$ cat config.mk
export PLATFORM = asap7
export DESIGN_NAME = ram_arb2_flat
export DESIGN_NICKNAME = d
export VERILOG_FILES = /design/src/rtl/ram_arb_pkg.sv /design/src/rtl/ram_arb2_if.sv /design/src/rtl/ram_arb_rdpipe.sv /design/src/rtl/ram_arb2.sv /design/src/flat_wrapper.sv
export SDC_FILE = /design/constraint.sdc
export NUM_CORES = 1
export LEC_CHECK = 0
export ABC_AREA = 1
export BUFFER_PORTS_ARGS = -buffer_cell BUFx3_ASAP7_75t_R
export CAP_MARGIN = 40
export CORE_UTILIZATION = 38
export CORNER = BC
export CTS_CLUSTER_SIZE = 28
export DETAILED_ROUTE_END_ITERATION = 12
export HOLD_SLACK_MARGIN = 3.0
export SLEW_MARGIN = 20
export SYNTH_ARGS = -nofsm -noshare
export SYNTH_HDL_FRONTEND = slang
export SYNTH_SLANG_ARGS = --single-unit
$ cat constraint.sdc
# times in ps, capacitances in fF
create_clock -name clk -period 275 [get_ports clk]
set_input_delay 13.75 -clock clk [delete_from_list [all_inputs] [get_ports clk]]
set_output_delay 13.75 -clock clk [all_outputs]
set_load 3 [all_outputs]
$ cat src/rtl/ram_arb_pkg.sv
// ram_arb_pkg: shared owner-state enum, client ids and default widths for the ram_arb2 slice
package ram_arb_pkg;
  typedef enum logic [1:0] {NONE = 2'd0, OWN0 = 2'd1, OWN1 = 2'd2} owner_e;
  localparam logic CID0 = 1'b0;
  localparam logic CID1 = 1'b1;
  localparam int DEF_ADDR_W = 5;
  localparam int DEF_DATA_W = 8;
endpackage

$ cat src/rtl/ram_arb2_if.sv
// ram_arb2_if: one client's request/grant/read-return bundle
// master = client side (drives req/we/addr/wdata), slave = arbiter side (drives gnt/rvalid/rdata)
interface ram_arb2_if #(
  parameter int ADDR_W = ram_arb_pkg::DEF_ADDR_W,
  parameter int DATA_W = ram_arb_pkg::DEF_DATA_W
);
  logic              req;
  logic              we;
  logic [ADDR_W-1:0] addr;
  logic [DATA_W-1:0] wdata;
  logic              gnt;
  logic              rvalid;
  logic [DATA_W-1:0] rdata;
  modport master (output req, we, addr, wdata, input gnt, rvalid, rdata);
  modport slave  (input req, we, addr, wdata, output gnt, rvalid, rdata);
endinterface

$ cat src/rtl/ram_arb_rdpipe.sv
// ram_arb_rdpipe: RD_LAT-deep {valid, id} delay line aligning read beats with RAM data, plus per-client rdata/rvalid registers
// ports: clk, rst_n (async active-low), rd_beat_i/rd_id_i (read issued this cycle and by whom),
//        ram_rd_data_i (RAM output), rvalid0_o/rvalid1_o (1-cycle pulses), rdata0_o/rdata1_o (held between pulses)
module ram_arb_rdpipe import ram_arb_pkg::*; #(
  parameter int DATA_W = DEF_DATA_W,
  parameter int RD_LAT = 1
) (
  input  logic              clk,
  input  logic              rst_n,
  input  logic              rd_beat_i,
  input  logic              rd_id_i,
  input  logic [DATA_W-1:0] ram_rd_data_i,
  output logic              rvalid0_o,
  output logic              rvalid1_o,
  output logic [DATA_W-1:0] rdata0_o,
  output logic [DATA_W-1:0] rdata1_o
);
  logic [RD_LAT-1:0] vld_q, vld_d, id_q, id_d;
  logic              tap0, tap1, rvalid0_q, rvalid1_q;
  logic [DATA_W-1:0] rdata0_q, rdata1_q;
  always_comb begin
    vld_d    = vld_q;
    id_d     = id_q;
    vld_d[0] = rd_beat_i;
    id_d[0]  = rd_id_i;
    for (int i = 1; i < RD_LAT; i++) begin
      vld_d[i] = vld_q[i-1];
      id_d[i]  = id_q[i-1];
    end
  end
  // the last stage lines up with the cycle in which ram_rd_data carries that beat's word
  assign tap0 = vld_q[RD_LAT-1] && id_q[RD_LAT-1] == CID0;
  assign tap1 = vld_q[RD_LAT-1] && id_q[RD_LAT-1] == CID1;
  always_ff @(posedge clk or negedge rst_n) begin
    if (!rst_n) begin
      vld_q     <= '0;
      id_q      <= '0;
      rvalid0_q <= 1'b0;
      rvalid1_q <= 1'b0;
      rdata0_q  <= '0;
      rdata1_q  <= '0;
    end else begin
      vld_q     <= vld_d;
      id_q      <= id_d;
      rvalid0_q <= tap0;
      rvalid1_q <= tap1;
      rdata0_q  <= tap0 ? ram_rd_data_i : rdata0_q;
      rdata1_q  <= tap1 ? ram_rd_data_i : rdata1_q;
    end
  end
  assign rvalid0_o = rvalid0_q;
  assign rvalid1_o = rvalid1_q;
  assign rdata0_o  = rdata0_q;
  assign rdata1_o  = rdata1_q;
endmodule

$ cat src/rtl/ram_arb2.sv
// ram_arb2: two-client round-robin arbiter with bounded burst lock sharing one single-port RAM port
// ports: clk, rst_n (async active-low); c0/c1 client bundles (ram_arb2_if.slave);
//        ram_wr_en/ram_rd_en/ram_addr/ram_wr_data to the RAM, ram_rd_data from it (RD_LAT clocks after a read beat)
// optional: define RAM_ARB2_STATS_EN to add saturating counters st_gnt0, st_gnt1 (completed beats) and st_stall (stalled cycles)
module ram_arb2 import ram_arb_pkg::*; #(
  parameter int ADDR_W    = DEF_ADDR_W,
  parameter int DATA_W    = DEF_DATA_W,
  parameter int RD_LAT    = 1,
  parameter int MAX_BURST = 4
) (
  input  logic              clk,
  input  logic              rst_n,
  ram_arb2_if.slave         c0,
  ram_arb2_if.slave         c1,
  output logic              ram_wr_en,
  output logic              ram_rd_en,
  output logic [ADDR_W-1:0] ram_addr,
  output logic [DATA_W-1:0] ram_wr_data,
  input  logic [DATA_W-1:0] ram_rd_data
`ifdef RAM_ARB2_STATS_EN
  ,
  output logic [15:0]       st_gnt0,
  output logic [15:0]       st_gnt1,
  output logic [15:0]       st_stall
`endif
);
  localparam logic [3:0] MAXB = 4'(MAX_BURST);
  owner_e            owner_q, owner_d;
  logic              last_q, last_d;
  logic [3:0]        cnt_q, cnt_d;
  logic [ADDR_W-1:0] addr_q;
  logic [DATA_W-1:0] wdata_q;
  logic              keep0, keep1, g0, g1, we;
  always_comb begin
    // a client may keep the port while under its burst budget or while the other side is idle
    keep0       = c0.req && (cnt_q < MAXB || !c1.req);
    keep1       = c1.req && (cnt_q < MAXB || !c0.req);
    // rst_n gating keeps grants low during reset even though they are combinational from req
    g0          = rst_n && c0.req && (owner_q == OWN0 ? keep0 : owner_q == OWN1 ? !keep1 : (!c1.req || last_q == CID1));
    g1          = rst_n && c1.req && (owner_q == OWN1 ? keep1 : owner_q == OWN0 ? !keep0 : (!c0.req || last_q == CID0));
    owner_d     = g0 ? OWN0 : g1 ? OWN1 : NONE;
    last_d      = g0 ? CID0 : g1 ? CID1 : last_q;
    cnt_d       = !(g0 || g1) ? 4'd0 : owner_d != owner_q ? 4'd1 : cnt_q < MAXB ? cnt_q + 4'd1 : cnt_q;
    we          = g1 ? c1.we : c0.we;
    ram_wr_en   = (g0 || g1) && we;
    ram_rd_en   = (g0 || g1) && !we;
    ram_addr    = g0 ? c0.addr : g1 ? c1.addr : addr_q;
    ram_wr_data = g0 ? c0.wdata : g1 ? c1.wdata : wdata_q;
  end
  always_ff @(posedge clk or negedge rst_n) begin
    if (!rst_n) begin
      owner_q <= NONE;
      last_q  <= CID1;
      cnt_q   <= 4'd0;
      addr_q  <= '0;
      wdata_q <= '0;
    end else begin
      owner_q <= owner_d;
      last_q  <= last_d;
      cnt_q   <= cnt_d;
      addr_q  <= ram_addr;
      wdata_q <= ram_wr_data;
    end
  end
  assign c0.gnt = g0;
  assign c1.gnt = g1;
  ram_arb_rdpipe #(.DATA_W(DATA_W), .RD_LAT(RD_LAT)) u_rdpipe (
    .clk           (clk),
    .rst_n         (rst_n),
    .rd_beat_i     (ram_rd_en),
    .rd_id_i       (g1 ? CID1 : CID0),
    .ram_rd_data_i (ram_rd_data),
    .rvalid0_o     (c0.rvalid),
    .rvalid1_o     (c1.rvalid),
    .rdata0_o      (c0.rdata),
    .rdata1_o      (c1.rdata)
  );
`ifdef RAM_ARB2_STATS_EN
  logic [15:0] st_gnt0_q, st_gnt1_q, st_stall_q;
  logic        stall;
  // counted once per cycle even if both clients wait
  assign stall = (c0.req && !g0) || (c1.req && !g1);
  always_ff @(posedge clk or negedge rst_n) begin
    if (!rst_n) begin
      st_gnt0_q  <= '0;
      st_gnt1_q  <= '0;
      st_stall_q <= '0;
    end else begin
      st_gnt0_q  <= (g0 && st_gnt0_q != 16'hFFFF) ? st_gnt0_q + 16'd1 : st_gnt0_q;
      st_gnt1_q  <= (g1 && st_gnt1_q != 16'hFFFF) ? st_gnt1_q + 16'd1 : st_gnt1_q;
      st_stall_q <= (stall && st_stall_q != 16'hFFFF) ? st_stall_q + 16'd1 : st_stall_q;
    end
  end
  assign st_gnt0  = st_gnt0_q;
  assign st_gnt1  = st_gnt1_q;
  assign st_stall = st_stall_q;
`endif
endmodule

$ cat src/flat_wrapper.sv
// flat-port wrapper written by rule: the top's interface ports become plain ports
module ram_arb2_flat import ram_arb_pkg::*;
#(
  parameter int ADDR_W    = DEF_ADDR_W,
  parameter int DATA_W    = DEF_DATA_W,
  parameter int RD_LAT    = 1,
  parameter int MAX_BURST = 4
)
  (clk, rst_n, ram_wr_en, ram_rd_en, ram_addr, ram_wr_data, ram_rd_data, c0_req, c0_we, c0_addr, c0_wdata, c0_gnt, c0_rvalid, c0_rdata, c1_req, c1_we, c1_addr, c1_wdata, c1_gnt, c1_rvalid, c1_rdata);
  ram_arb2_if #(.ADDR_W(ADDR_W), .DATA_W(DATA_W)) c0_i ();
  ram_arb2_if #(.ADDR_W(ADDR_W), .DATA_W(DATA_W)) c1_i ();
  input  logic clk;
  input  logic rst_n;
  output logic ram_wr_en;
  output logic ram_rd_en;
  output logic [ADDR_W-1:0] ram_addr;
  output logic [DATA_W-1:0] ram_wr_data;
  input  logic [DATA_W-1:0] ram_rd_data;
  input wire logic [$bits(c0_i.req)-1:0] c0_req;
  input wire logic [$bits(c0_i.we)-1:0] c0_we;
  input wire logic [$bits(c0_i.addr)-1:0] c0_addr;
  input wire logic [$bits(c0_i.wdata)-1:0] c0_wdata;
  output wire logic [$bits(c0_i.gnt)-1:0] c0_gnt;
  output wire logic [$bits(c0_i.rvalid)-1:0] c0_rvalid;
  output wire logic [$bits(c0_i.rdata)-1:0] c0_rdata;
  input wire logic [$bits(c1_i.req)-1:0] c1_req;
  input wire logic [$bits(c1_i.we)-1:0] c1_we;
  input wire logic [$bits(c1_i.addr)-1:0] c1_addr;
  input wire logic [$bits(c1_i.wdata)-1:0] c1_wdata;
  output wire logic [$bits(c1_i.gnt)-1:0] c1_gnt;
  output wire logic [$bits(c1_i.rvalid)-1:0] c1_rvalid;
  output wire logic [$bits(c1_i.rdata)-1:0] c1_rdata;
  assign c0_i.req = c0_req;
  assign c0_i.we = c0_we;
  assign c0_i.addr = c0_addr;
  assign c0_i.wdata = c0_wdata;
  assign c0_gnt = c0_i.gnt;
  assign c0_rvalid = c0_i.rvalid;
  assign c0_rdata = c0_i.rdata;
  assign c1_i.req = c1_req;
  assign c1_i.we = c1_we;
  assign c1_i.addr = c1_addr;
  assign c1_i.wdata = c1_wdata;
  assign c1_gnt = c1_i.gnt;
  assign c1_rvalid = c1_i.rvalid;
  assign c1_rdata = c1_i.rdata;
  ram_arb2 #(.ADDR_W(ADDR_W), .DATA_W(DATA_W), .RD_LAT(RD_LAT), .MAX_BURST(MAX_BURST)) u_core (.clk(clk), .rst_n(rst_n), .c0(c0_i), .c1(c1_i), .ram_wr_en(ram_wr_en), .ram_rd_en(ram_rd_en), .ram_addr(ram_addr), .ram_wr_data(ram_wr_data), .ram_rd_data(ram_rd_data));
endmodule
# == Yosys cells after proc, flatten, opt, wreduce, memory -nomap -nowiden ==
# Cells that the tools add are included.
# word_totals
register_bits,40
inputBits,40
output_inout_bits,35
word_cells,57
# classes
addsub,1
order_cmp,1
eq_ne,4
n_mux,17
bitwise,2
n_reduce_logical,21
# ops
operator,count
$mux 8,2
$mux 4,3
$logic_and 1x1->1,10
$mux 5,2
$mux 1,8
$logic_not 1->1,5
$logic_or 1x1->1,5
$add 4x1->4 const B,1
$lt 4x3->1 const B,1
$mux 2,2
$ne 3x2->1 const B,1
$eq 2x1->1 const B,1
$eq 2x2->1 const B,1
$ne 2x2->1,1
$not 1->1,2
$reduce_bool 2->1,1

# == Longest topological paths before layout ==
# Gate-level depths: netlist of the first run.
# depth
word_depth,12
ltp_mapped,10
depth_no_buf,10

# == Cells and area by module ==
# A second synthesis of the first run with hierarchy kept.
# unflattened
cells_unflattened,230
area_unflattened_um2,34.088
# modules_own_cells
mod,instances,cells_per_inst,area_per_inst_um2,seq_area_each_um2
ram_arb2,1,135,19.406,7.582
ram_arb_rdpipe,1,95,14.682,7.582

# == Worst setup path before layout of the first run ==
# OpenSTA, ideal clock, no wires.
# synth_timing
kind,register -> output
from,register u_core.owner_q[0]
to,output port ram_wr_data[2]
arrival_time_ps,199.2
required_time_ps,261.2
path_slack_ps,62.1
path_stages_with_launch,10
path_buffers,1
path_cell_list,DFFASRHQNx1 -> INVx3 -> NOR2x2 -> INVx2 -> OAI21x1 -> NOR2x2 -> BUFx12f -> NAND2x2 -> AOI21x1 -> AO21x2
# synth_between
elab_chain_len,6
elab_cells_between_ends,10
cone_classes,eq/ne (2); mux (6); reduce/logical (2)
# synth_lines
item,line,rtl
start: declaration,ram_arb2.sv:28,"owner_e owner_q, owner_d;"
start signal: assignment,ram_arb2.sv:58,owner_q <= owner_d;
$eq 2x1->1,ram_arb2.sv:40,g1 = rst_n && c1.req && (owner_q == OWN1 ? keep1 : owner_q == OWN0 ? !keep0 : (!c0.req || last_q == CID0));
$mux 1,ram_arb2.sv:40,
$mux 1 (*),ram_arb2.sv:40,
$logic_and 1x1->1 (*),ram_arb2.sv:40,
via c1_gnt,flat_wrapper.sv:30,output wire logic [$bits(c1_i.gnt)-1:0] c1_gnt;
$mux 8 (*) (2 in series),ram_arb2.sv:48,ram_wr_data = g0 ? c0.wdata : g1 ? c1.wdata : wdata_q;
end: declaration,flat_wrapper.sv:17,output logic [DATA_W-1:0] ram_wr_data;
# The timed path passes the listed nets; every way through them passes the cells marked *.

# == Worst setup path in the final report of the first run ==
# layout_timing
from,register u_core.owner_q[0]
to,output port ram_rd_en
# layout_between
elab_chain_len,7
elab_cells_between_ends,12
cone_classes,eq/ne (2); mux (5); reduce/logical (5)
# layout_lines
item,line,rtl
$eq 2x1->1,"ram_arb2.sv:39, ram_arb2.sv:40",
$mux 1 (2 in series),ram_arb2.sv:40,
$logic_and 1x1->1,ram_arb2.sv:40,
$mux 1,ram_arb2.sv:44,we = g1 ? c1.we : c0.we;
$logic_not 1->1,ram_arb2.sv:46,ram_rd_en = (g0 || g1) && !we;
$logic_and 1x1->1 (*),ram_arb2.sv:46,
end: declaration,flat_wrapper.sv:15,output logic ram_rd_en;
# Mark *: on every way between the ends. The rest lies on a longest branch, timed or not.

==> impl_metrics.tcl, run 1 <==
set metrics [dict create \
    core_area_um2 80.35 \
    whs_ps 6.199 \
    die_w_um 11.09 \
    ant_nets 0 \
    async_reset_ff_frac 1.000 \
    irDropWorstVdd_mv 4.685 \
    synth_ff_type "DFFASRHQNx1" \
    drive_gt1_frac 0.4950 \
    placed_cell_area_um2 41.09 \
    areaGrowthSynthToFinish_pct 51.69 \
    grt_pass1_vias 2531 \
    rows 33 \
    finalCritPeriodShare 0.9655 \
    synth.distinct_cells 26 \
    finalSetupViolCount 0 \
    cts_root_buf "BUFx2" \
    wl_per_cell_um 1.423 \
    drtPass1Iterations 2 \
    cp.arrival_ps 252 \
    crit_path_end_kind "primary output" \
    fin_crit_ps 265.5 \
    setup_slack_ps 9.483 \
    io_buffers 74 \
    seq_area_frac_synth 0.4710 \
    synth_area_leader_cell "DFFASRHQNx1" \
    ios 75 \
    synth_top_area_frac 0.4710 \
    nets 441 \
    start_kind "register" \
    p_leak_nw 24.40 \
    power_density_nw_per_um2 18730 \
    grt_pass1_wl_um 1122 \
    timing.fmax_mhz 3766 \
    worst_pin_slew_ps 108.2 \
    cts_tree "built" \
    synth_common_cells "39 x DFFASRHQNx1, 34 x AO21x1, 30 x NOR2x1" \
    final_util 0.5926 \
    avgSynthCellArea_um2 0.1481 \
    drc 0 \
    worstPathRequired_ps 261 \
    wl_um 666 \
    gr-total-overflow 0 \
    hold_viol 0 \
    clock_path_buffers 2 \
    ctsHtreeMaxLevel 2 \
    critPathSlowestCell "DFFASRHQNx1" \
    ys_top_cells_by_area "DFFASRHQNx1 47%, AO21x1 9.5%, NOR2x1 8.4%, AOI21x1 7.4%, NAND2x2 4.6%" \
    initial_utilization 0.3907 \
    grt_setup_unrepaired "true" \
    vias 2494 \
    path_max_fanout 15 \
    fin_skew_ps 3.523 \
    place.gp.congestion 0.5474 \
    regArea_um2 14.78 \
    numCtsBuffers 5 \
    yosysWarnings 1 \
    die_area_um2 122.9 \
    clock-sinks 39 \
    clk_latency_ps 41 \
    avgViaCountPerCell 5.329 \
    drt_iter0_markers 26 \
    critPathKind "register to primary output" \
    cap_violations 0 \
    grt_max_degree 25 \
    status "complete, no violations" \
    finalSetupTns_ps 0 \
    clkSlewWorstSetupHoldPaths_ps 31 \
    cp_cell_sequence "BUFx3 > INVx3 > NOR2x2 > INVx2 > OAI21x1 > INVx2 > AND3x1 > AO21x1 > NOR2x1 > BUFx3" \
    design_area_um2 47.62 \
    cpPeakStageDelay_ps 51 \
    place_ws_ps 26.95 \
    synthMostInstantiatedCell "DFFASRHQNx1" \
    hold_path.class "input port to register" \
    synth-seq-cells 39 \
    slew_headroom 0.6618 \
    die_h_um 11.09 \
    multiInputGateArea_um2 14.03 \
    final.fill_count 454 \
    drv_slew 0 \
    netlist_instances 212 \
    post-dp-hpwl_um 477 \
    synth_area_um2 31.39 \
    grt_usage 0.07035 \
    diodes 0 \
]
state kept, by name, summed over array words and instances, names as in the netlist:
signal	cells
u_core.u_rdpipe.rdata0_o	8
u_core.owner_q	2
u_core.wdata_q	8
u_core.u_rdpipe.rvalid0_o	1
u_core.u_rdpipe.rvalid1_o	1
u_core.u_rdpipe.rdata1_o	8
u_core.u_rdpipe.vld_q	1
u_core.addr_q	5
u_core.last_q	1
u_core.cnt_q	4
through the flow:
step,total power [W],instances
final,0.0008918,468
after global routing,0.0009257,468
after CTS,0.0008956,464
after detailed placement,0.0007350,387
after global placement,0.0007326,386
after floorplan,0.0005957,250
where the power goes:
part           internal (W)  total (W)  switching, W  leakage (nW)
clock             0.0000340   0.000118     0.0000839         0.431
sequential         0.000272   0.000310     0.0000388          4.34
combinational      0.000246   0.000464      0.000217          19.6
total              0.000552   0.000892      0.000340          24.4
placed cells by master (no fill, tap or decap), types with 2 or more instances in the layout:
cell and n:
BUFx6f 6, TIEHIx1 39, AND2x2 4, BUFx3 86, NAND2x2 10, INVx3 4, DFFASRHQNx1 39, BUFx2 66
XOR2x2 4, NAND3x1 2, NOR2x2 4, OAI21x1 4, NAND2x1 6, AOI21x1 20, AO21x2 9, AO21x1 34
INVx1 25, NOR3x1 2, INVx2 4, NOR2x1 29
worst paths after layout:
kind	from	end	slack (ps)	depth (start not counted)
worst max-delay path	u_core.owner_q[0]	ram_rd_en	9	10
worst min-delay path	ram_rd_data[2]	u_core.u_rdpipe.rdata0_o[2]	6	4
worst max register to register	u_core.owner_q[0]	u_core.cnt_q[0]	51	11
worst min register to register	u_core.last_q	u_core.last_q	42	1
max in group asynchronous	rst_n	u_core.last_q	225	4
min in group asynchronous	rst_n	u_core.addr_q[0]	10	4
critical path: cells and delay by family, from the launching register on:
kind            cells  cell delay (ps)
flops               1               51
buf+inv             5               79
simple gates        3               46
compound gates      2               31
logic make-up after synthesis:
kind of cell    after synthesis  synth area share
other cells                   1          0.001393
xor+xnor                      7           0.03669
buf+inv                      40           0.08268
simple gates                 58            0.1951
flops                        39            0.4710
compound gates               67            0.2132
layout make-up:
| cell class | count | share of cell area |
|---|---|---|
| sequential | 39 | 0.3105 |
| multi-input combinational | 132 | 0.2946 |
| timing repair buffer | 153 | 0.2697 |
| tap | 66 | 0.04042 |
| tie | 39 | 0.03582 |
| inverter | 31 | 0.03092 |
| clock inverter | 3 | 0.01041 |
| clock buffer | 5 | 0.007655 |
routing by layer:
layer	part of all wire	GRT usage	routed length, um	vias up
M1	-	-	-	1002
M2	0.36	0.1438	241	1330
M3	0.48	0.1384	323	125
M4	0.098	0.03778	65	37
M5	0.054	0.02560	36	0
M6	0	0	0	0
M7	0	0	0	-
repair_timing:
action                                  4_1_cts  5_1_grt
hold buffers                                 61        0
pin swaps                                     1        1
endpoints found under the hold margin        46        0
gates resized for setup                       0        1
setup buffers                                 8        4
endpoints found under the setup margin       15       15
No activity file was read; power rests on OpenSTA's default activity.
==> run 2, diff against run 1 <==
CTS_BUF_LIST = BUFx4_ASAP7_75t_R   (was not set)
==> impl_metrics.tcl, run 2 (synthesis results as in run 1) <==
set metrics [dict create \
    drv_slew 0 \
    use_m2 0.1416 \
    post-dp-hpwl_um 477 \
    power_density_nw_per_um2 19130 \
    path_max_fanout 13 \
    gr-usage-m4 0.03778 \
    grt_max_degree 25 \
    fin_skew_ps 2.532 \
    grt_pass1_vias 2522 \
    die_area_um2 122.9 \
    whs_ps 4.964 \
    grt_pass1_wl_um 1121 \
    die_w_um 11.09 \
    finalSetupTns_ps 0 \
    drt_iter0_markers 26 \
    reg2reg_to "u_core.cnt_q[0]" \
    diodes 0 \
    rows 33 \
    rr_worst_depth 11 \
    slew_headroom 0.6621 \
    clkSlewWorstSetupHoldPaths_ps 20 \
    timing.fmax_mhz 3766 \
    grt_util_m3 0.1404 \
    numCtsBuffers 5 \
    cp.arrival_ps 252 \
    initial_utilization 0.3907 \
    avgViaCountPerCell 5.331 \
    wl_um 669 \
    ant_nets 0 \
    io_buffers 74 \
    cts_root_buf "BUFx4" \
    hold_viol 0 \
    nets 438 \
    clk_latency_ps 43 \
    ios 75 \
    drtPass1Iterations 3 \
    place_ws_ps 26.95 \
    clock-sinks 39 \
    final_util 0.5915 \
    hold_path_end "u_core.u_rdpipe.vld_q" \
    fin_crit_ps 265.6 \
    worstHoldStart "c0_we" \
    drive_gt1_frac 0.4912 \
    wl_per_cell_um 1.439 \
    crit_path_end_kind "primary output" \
    ctsHtreeMaxLevel 2 \
    start_kind "register" \
    status "complete, no violations" \
    irDropWorstVdd_mv 4.612 \
    reg2reg_slack_ps 54 \
    top_usage_layer "M2" \
    clock_path_buffers 2 \
    cap_violations 0 \
    finalSetupViolCount 0 \
    grt_usage 0.07028 \
    finalCritPeriodShare 0.9657 \
    worstPathRequired_ps 261 \
    areaGrowthSynthToFinish_pct 51.42 \
    final_common_cell "BUFx3" \
    r2r-start "u_core.owner_q[0]" \
    die_h_um 11.09 \
    hold_path.class "input port to register" \
    critPathKind "register to primary output" \
    place.gp.congestion 0.5474 \
    worst_pin_slew_ps 108.1 \
    gr-total-overflow 0 \
    cts_tree "built" \
    vias 2479 \
    mostFrequentLayoutCells "85 x BUFx3, 59 x BUFx2, 39 x DFFASRHQNx1, 39 x TIEHIx1, 34 x AO21x1" \
    holdPathStages 4 \
    core_area_um2 80.35 \
    drc 0 \
    p_leak_nw 24.39 \
    setup_slack_ps 9.437 \
]
[run 2: cell count changes in the layout (fill, tap and decap cells not counted)]
cell   change
BUFx4      +5
BUFx2      -7
BUFx3      -1
[run 2: metal layers]
metal	wire length [um]	vias to the layer above
M7	0	-
M4	68	39
M1	-	996
M2	236	1305
M3	329	139
M5	35	0
M6	0	0
[run 2: power by group]
part | leakage [nW] | internal, W | switching [W]
logic | 19.4 | 0.000245 | 0.000217
registers | 4.34 | 0.000272 | 0.0000387
clock network | 0.594 | 0.0000522 | 0.0000837
total | 24.4 | 0.000569 | 0.000340
[run 2: area by class of cell]
cell class | instances | area (um2)
inverter | 31 | 1.473
timing repair buffer | 150 | 12.61
clock inverter | 3 | 0.4957
tie | 39 | 1.706
fill | 451 | 32.82
clock buffer | 5 | 0.5103
tap | 66 | 1.925
multi-input combinational | 132 | 14.03
sequential | 39 | 14.78
[run 2: how the worst max path moves through the flow]
stage	start	slack (ps)	depth (start not counted)	endpoint
6_report	u_core.owner_q[0]	9	11	ram_addr[0]
4_1_cts	u_core.owner_q[0]	2	10	ram_wr_data[5]
3_3_place_gp	u_core.owner_q[0]	27	10	ram_wr_data[3]
3_5_place_dp	u_core.owner_q[0]	27	10	ram_addr[0]
5_1_grt	u_core.owner_q[0]	-0.04	11	ram_wr_data[4]
2_1_floorplan	u_core.owner_q[0]	62	9	ram_wr_data[2]
[run 2: worst max-delay path, stage by stage, from the launching register on]
cell and delay, ps:
DFFASRHQNx1 49, BUFx3 19, INVx3 9, NAND3x1 8
NOR2x1 15, NOR2x1 11, AOI21x1 13, BUFx6f 18
BUFx6f 18, AOI21x1 8, AO21x2 19, BUFx3 15
[run 2: repair_timing]
action                     CTS  global route
gates cloned                 0             0
gates resized for setup      0             1
hold endpoints to repair    45             0
setup buffers                8             3
hold buffers                59             0
setup endpoints to repair   15            12
pin swaps                    1             1
[run 2: metrics by stage]
step	total power, W	std cells	area [um2]
after floorplan	0.0005957	250	33.05
after global placement	0.0007326	386	40.94
after detailed placement	0.0007350	387	41.09
after CTS	0.0009137	462	47.21
after global routing	0.0009425	465	47.53
final	0.0009093	465	47.53
==> run 3, diff against run 2 <==
RECOVER_POWER = 100   (was not set)
==> impl_metrics.tcl, run 3 (synthesis results as in run 1) <==
set metrics [dict create \
    m4_length_um 69 \
    clkSlewWorstSetupHoldPaths_ps 20 \
    clock-sinks 39 \
    cts_root_buf "BUFx4" \
    r2r-start "u_core.owner_q[0]" \
    numCtsBuffers 5 \
    final_util 0.5877 \
    drt-m2-wl_um 237 \
    clock_path_buffers 2 \
    cap_violations 0 \
    ios 75 \
    worst_pin_slew_ps 107.3 \
    m3_length_um 328 \
    status "complete, no violations" \
    drc 0 \
    hold_viol 0 \
    cts_tree "built" \
    finalSetupViolCount 0 \
    grt_pass1_wl_um 1121 \
    grt_usage 0.07028 \
    reg2reg_slack_ps 54 \
    hold_path.class "input port to register" \
    avgViaCountPerCell 5.342 \
    worstPathRequired_ps 261 \
    final.fill_count 461 \
    io_buffers 74 \
    crit_path_end_kind "primary output" \
    path_max_fanout 13 \
    start_kind "register" \
    gr-total-overflow 0 \
    vias 2484 \
    reg2reg_to "u_core.cnt_q[0]" \
    design_area_um2 47.22 \
    drive_gt1_frac 0.4912 \
    initial_utilization 0.3907 \
    mostFrequentLayoutCells "80 x BUFx2, 64 x BUFx3, 39 x DFFASRHQNx1, 39 x TIEHIx1, 34 x AO21x1" \
    drv_slew 0 \
    ant_nets 0 \
    fin_skew_ps 2.523 \
    p_leak_nw 23.90 \
    finalCritPeriodShare 0.9657 \
    slew_headroom 0.6647 \
    placed_cell_area_um2 41.09 \
    final_common_cell "BUFx2" \
    post-dp-hpwl_um 477 \
    power_density_nw_per_um2 18890 \
    core_area_um2 80.35 \
    diodes 0 \
    ctsHtreeMaxLevel 2 \
    critPathKind "register to primary output" \
    die_w_um 11.09 \
    nets 438 \
    die_area_um2 122.9 \
    areaGrowthSynthToFinish_pct 50.44 \
    place.gp.congestion 0.5474 \
    whs_ps 4.977 \
    irDropWorstVdd_mv 4.359 \
    drt_iter0_markers 30 \
    clk_latency_ps 43 \
    drtPass1Iterations 3 \
    timing.fmax_mhz 3766 \
    rows 33 \
    wl_per_cell_um 1.439 \
    fin_crit_ps 265.6 \
    grt_max_degree 25 \
    cp.arrival_ps 252 \
    grt_pass1_vias 2522 \
    crit_path_start "u_core.owner_q[0]" \
    wl_um 669 \
    die_h_um 11.09 \
    rr_worst_depth 11 \
    crit_end "ram_addr[0]" \
]
==> run 3: worst min path at each step <==
stage | startpoint | end | slack (ps) | depth (start not counted)
6_report | c0_we | u_core.u_rdpipe.vld_q | 5 | 4
5_1_grt | c0_we | u_core.u_rdpipe.vld_q | 5 | 4
4_1_cts | c1_req | u_core.owner_q[0] | 3 | 4
3_5_place_dp | rst_n | u_core.addr_q[0] | 17 | 1
3_3_place_gp | rst_n | u_core.addr_q[2] | 17 | 1
2_1_floorplan | rst_n | u_core.last_q | -12 | 0
==> run 3: worst max-delay path, stage by stage, from the launching register on <==
cell	delay, ps
DFFASRHQNx1	49
BUFx3	19
INVx3	9
NAND3x1	8
NOR2x1	15
NOR2x1	11
AOI21x1	13
BUFx6f	18
BUFx6f	18
AOI21x1	8
AO21x2	19
BUFx3	15
==> run 3: timing repair <==
item / in CTS / in global routing
hold endpoints to repair: 45 / 0
cloned: 0 / 0
resized for setup: 0 / 1
pin swaps: 1 / 1
hold buffers: 59 / 0
setup buffers: 8 / 3
endpoints found under the setup margin: 15 / 12
==> run 3: area by class of cell <==
| type | count | area (um2) | share of cell area |
|---|---|---|---|
| flip-flops and latches | 39 | 14.78 | 0.3131 |
| inverters | 31 | 1.473 | 0.03118 |
| clock buffers | 5 | 0.5103 | 0.01081 |
| multi-input cells | 132 | 14.03 | 0.2970 |
| clock inverters | 3 | 0.4957 | 0.01050 |
| repair buffers | 150 | 12.31 | 0.2606 |
| tie cells | 39 | 1.706 | 0.03612 |
| well taps | 66 | 1.925 | 0.04075 |
==> run 3: power breakdown <==
part           internal, W  switching, W
registers         0.000272     0.0000387
logic             0.000230      0.000216
clock network    0.0000522     0.0000837
total             0.000554      0.000338
==> run 3: routing by layer <==
layer  share of wire  vias to the layer above  global-route usage
M5             0.051                        0             0.02491
M6                 0                        0                   0
M1                 -                      996                   -
M7                 0                        -                   0
M3              0.49                      145              0.1404
M2              0.35                     1304              0.1416
M4              0.10                       39             0.03778
==> run 3: through the flow <==
| stage | total power (W) | instances | TNS, ps | setup slack, ps |
|---|---|---|---|---|
| final | 0.0008923 | 465 | 0 | 9.436 |
| after global routing | 0.0009256 | 465 | -0.05637 | -0.04238 |
| after CTS | 0.0009137 | 462 | 0 | 1.829 |
| after detailed placement | 0.0007350 | 387 | 0 | 26.95 |
| after global placement | 0.0007326 | 386 | 0 | 27.44 |
| after floorplan | 0.0005957 | 250 | 0 | 62.09 |
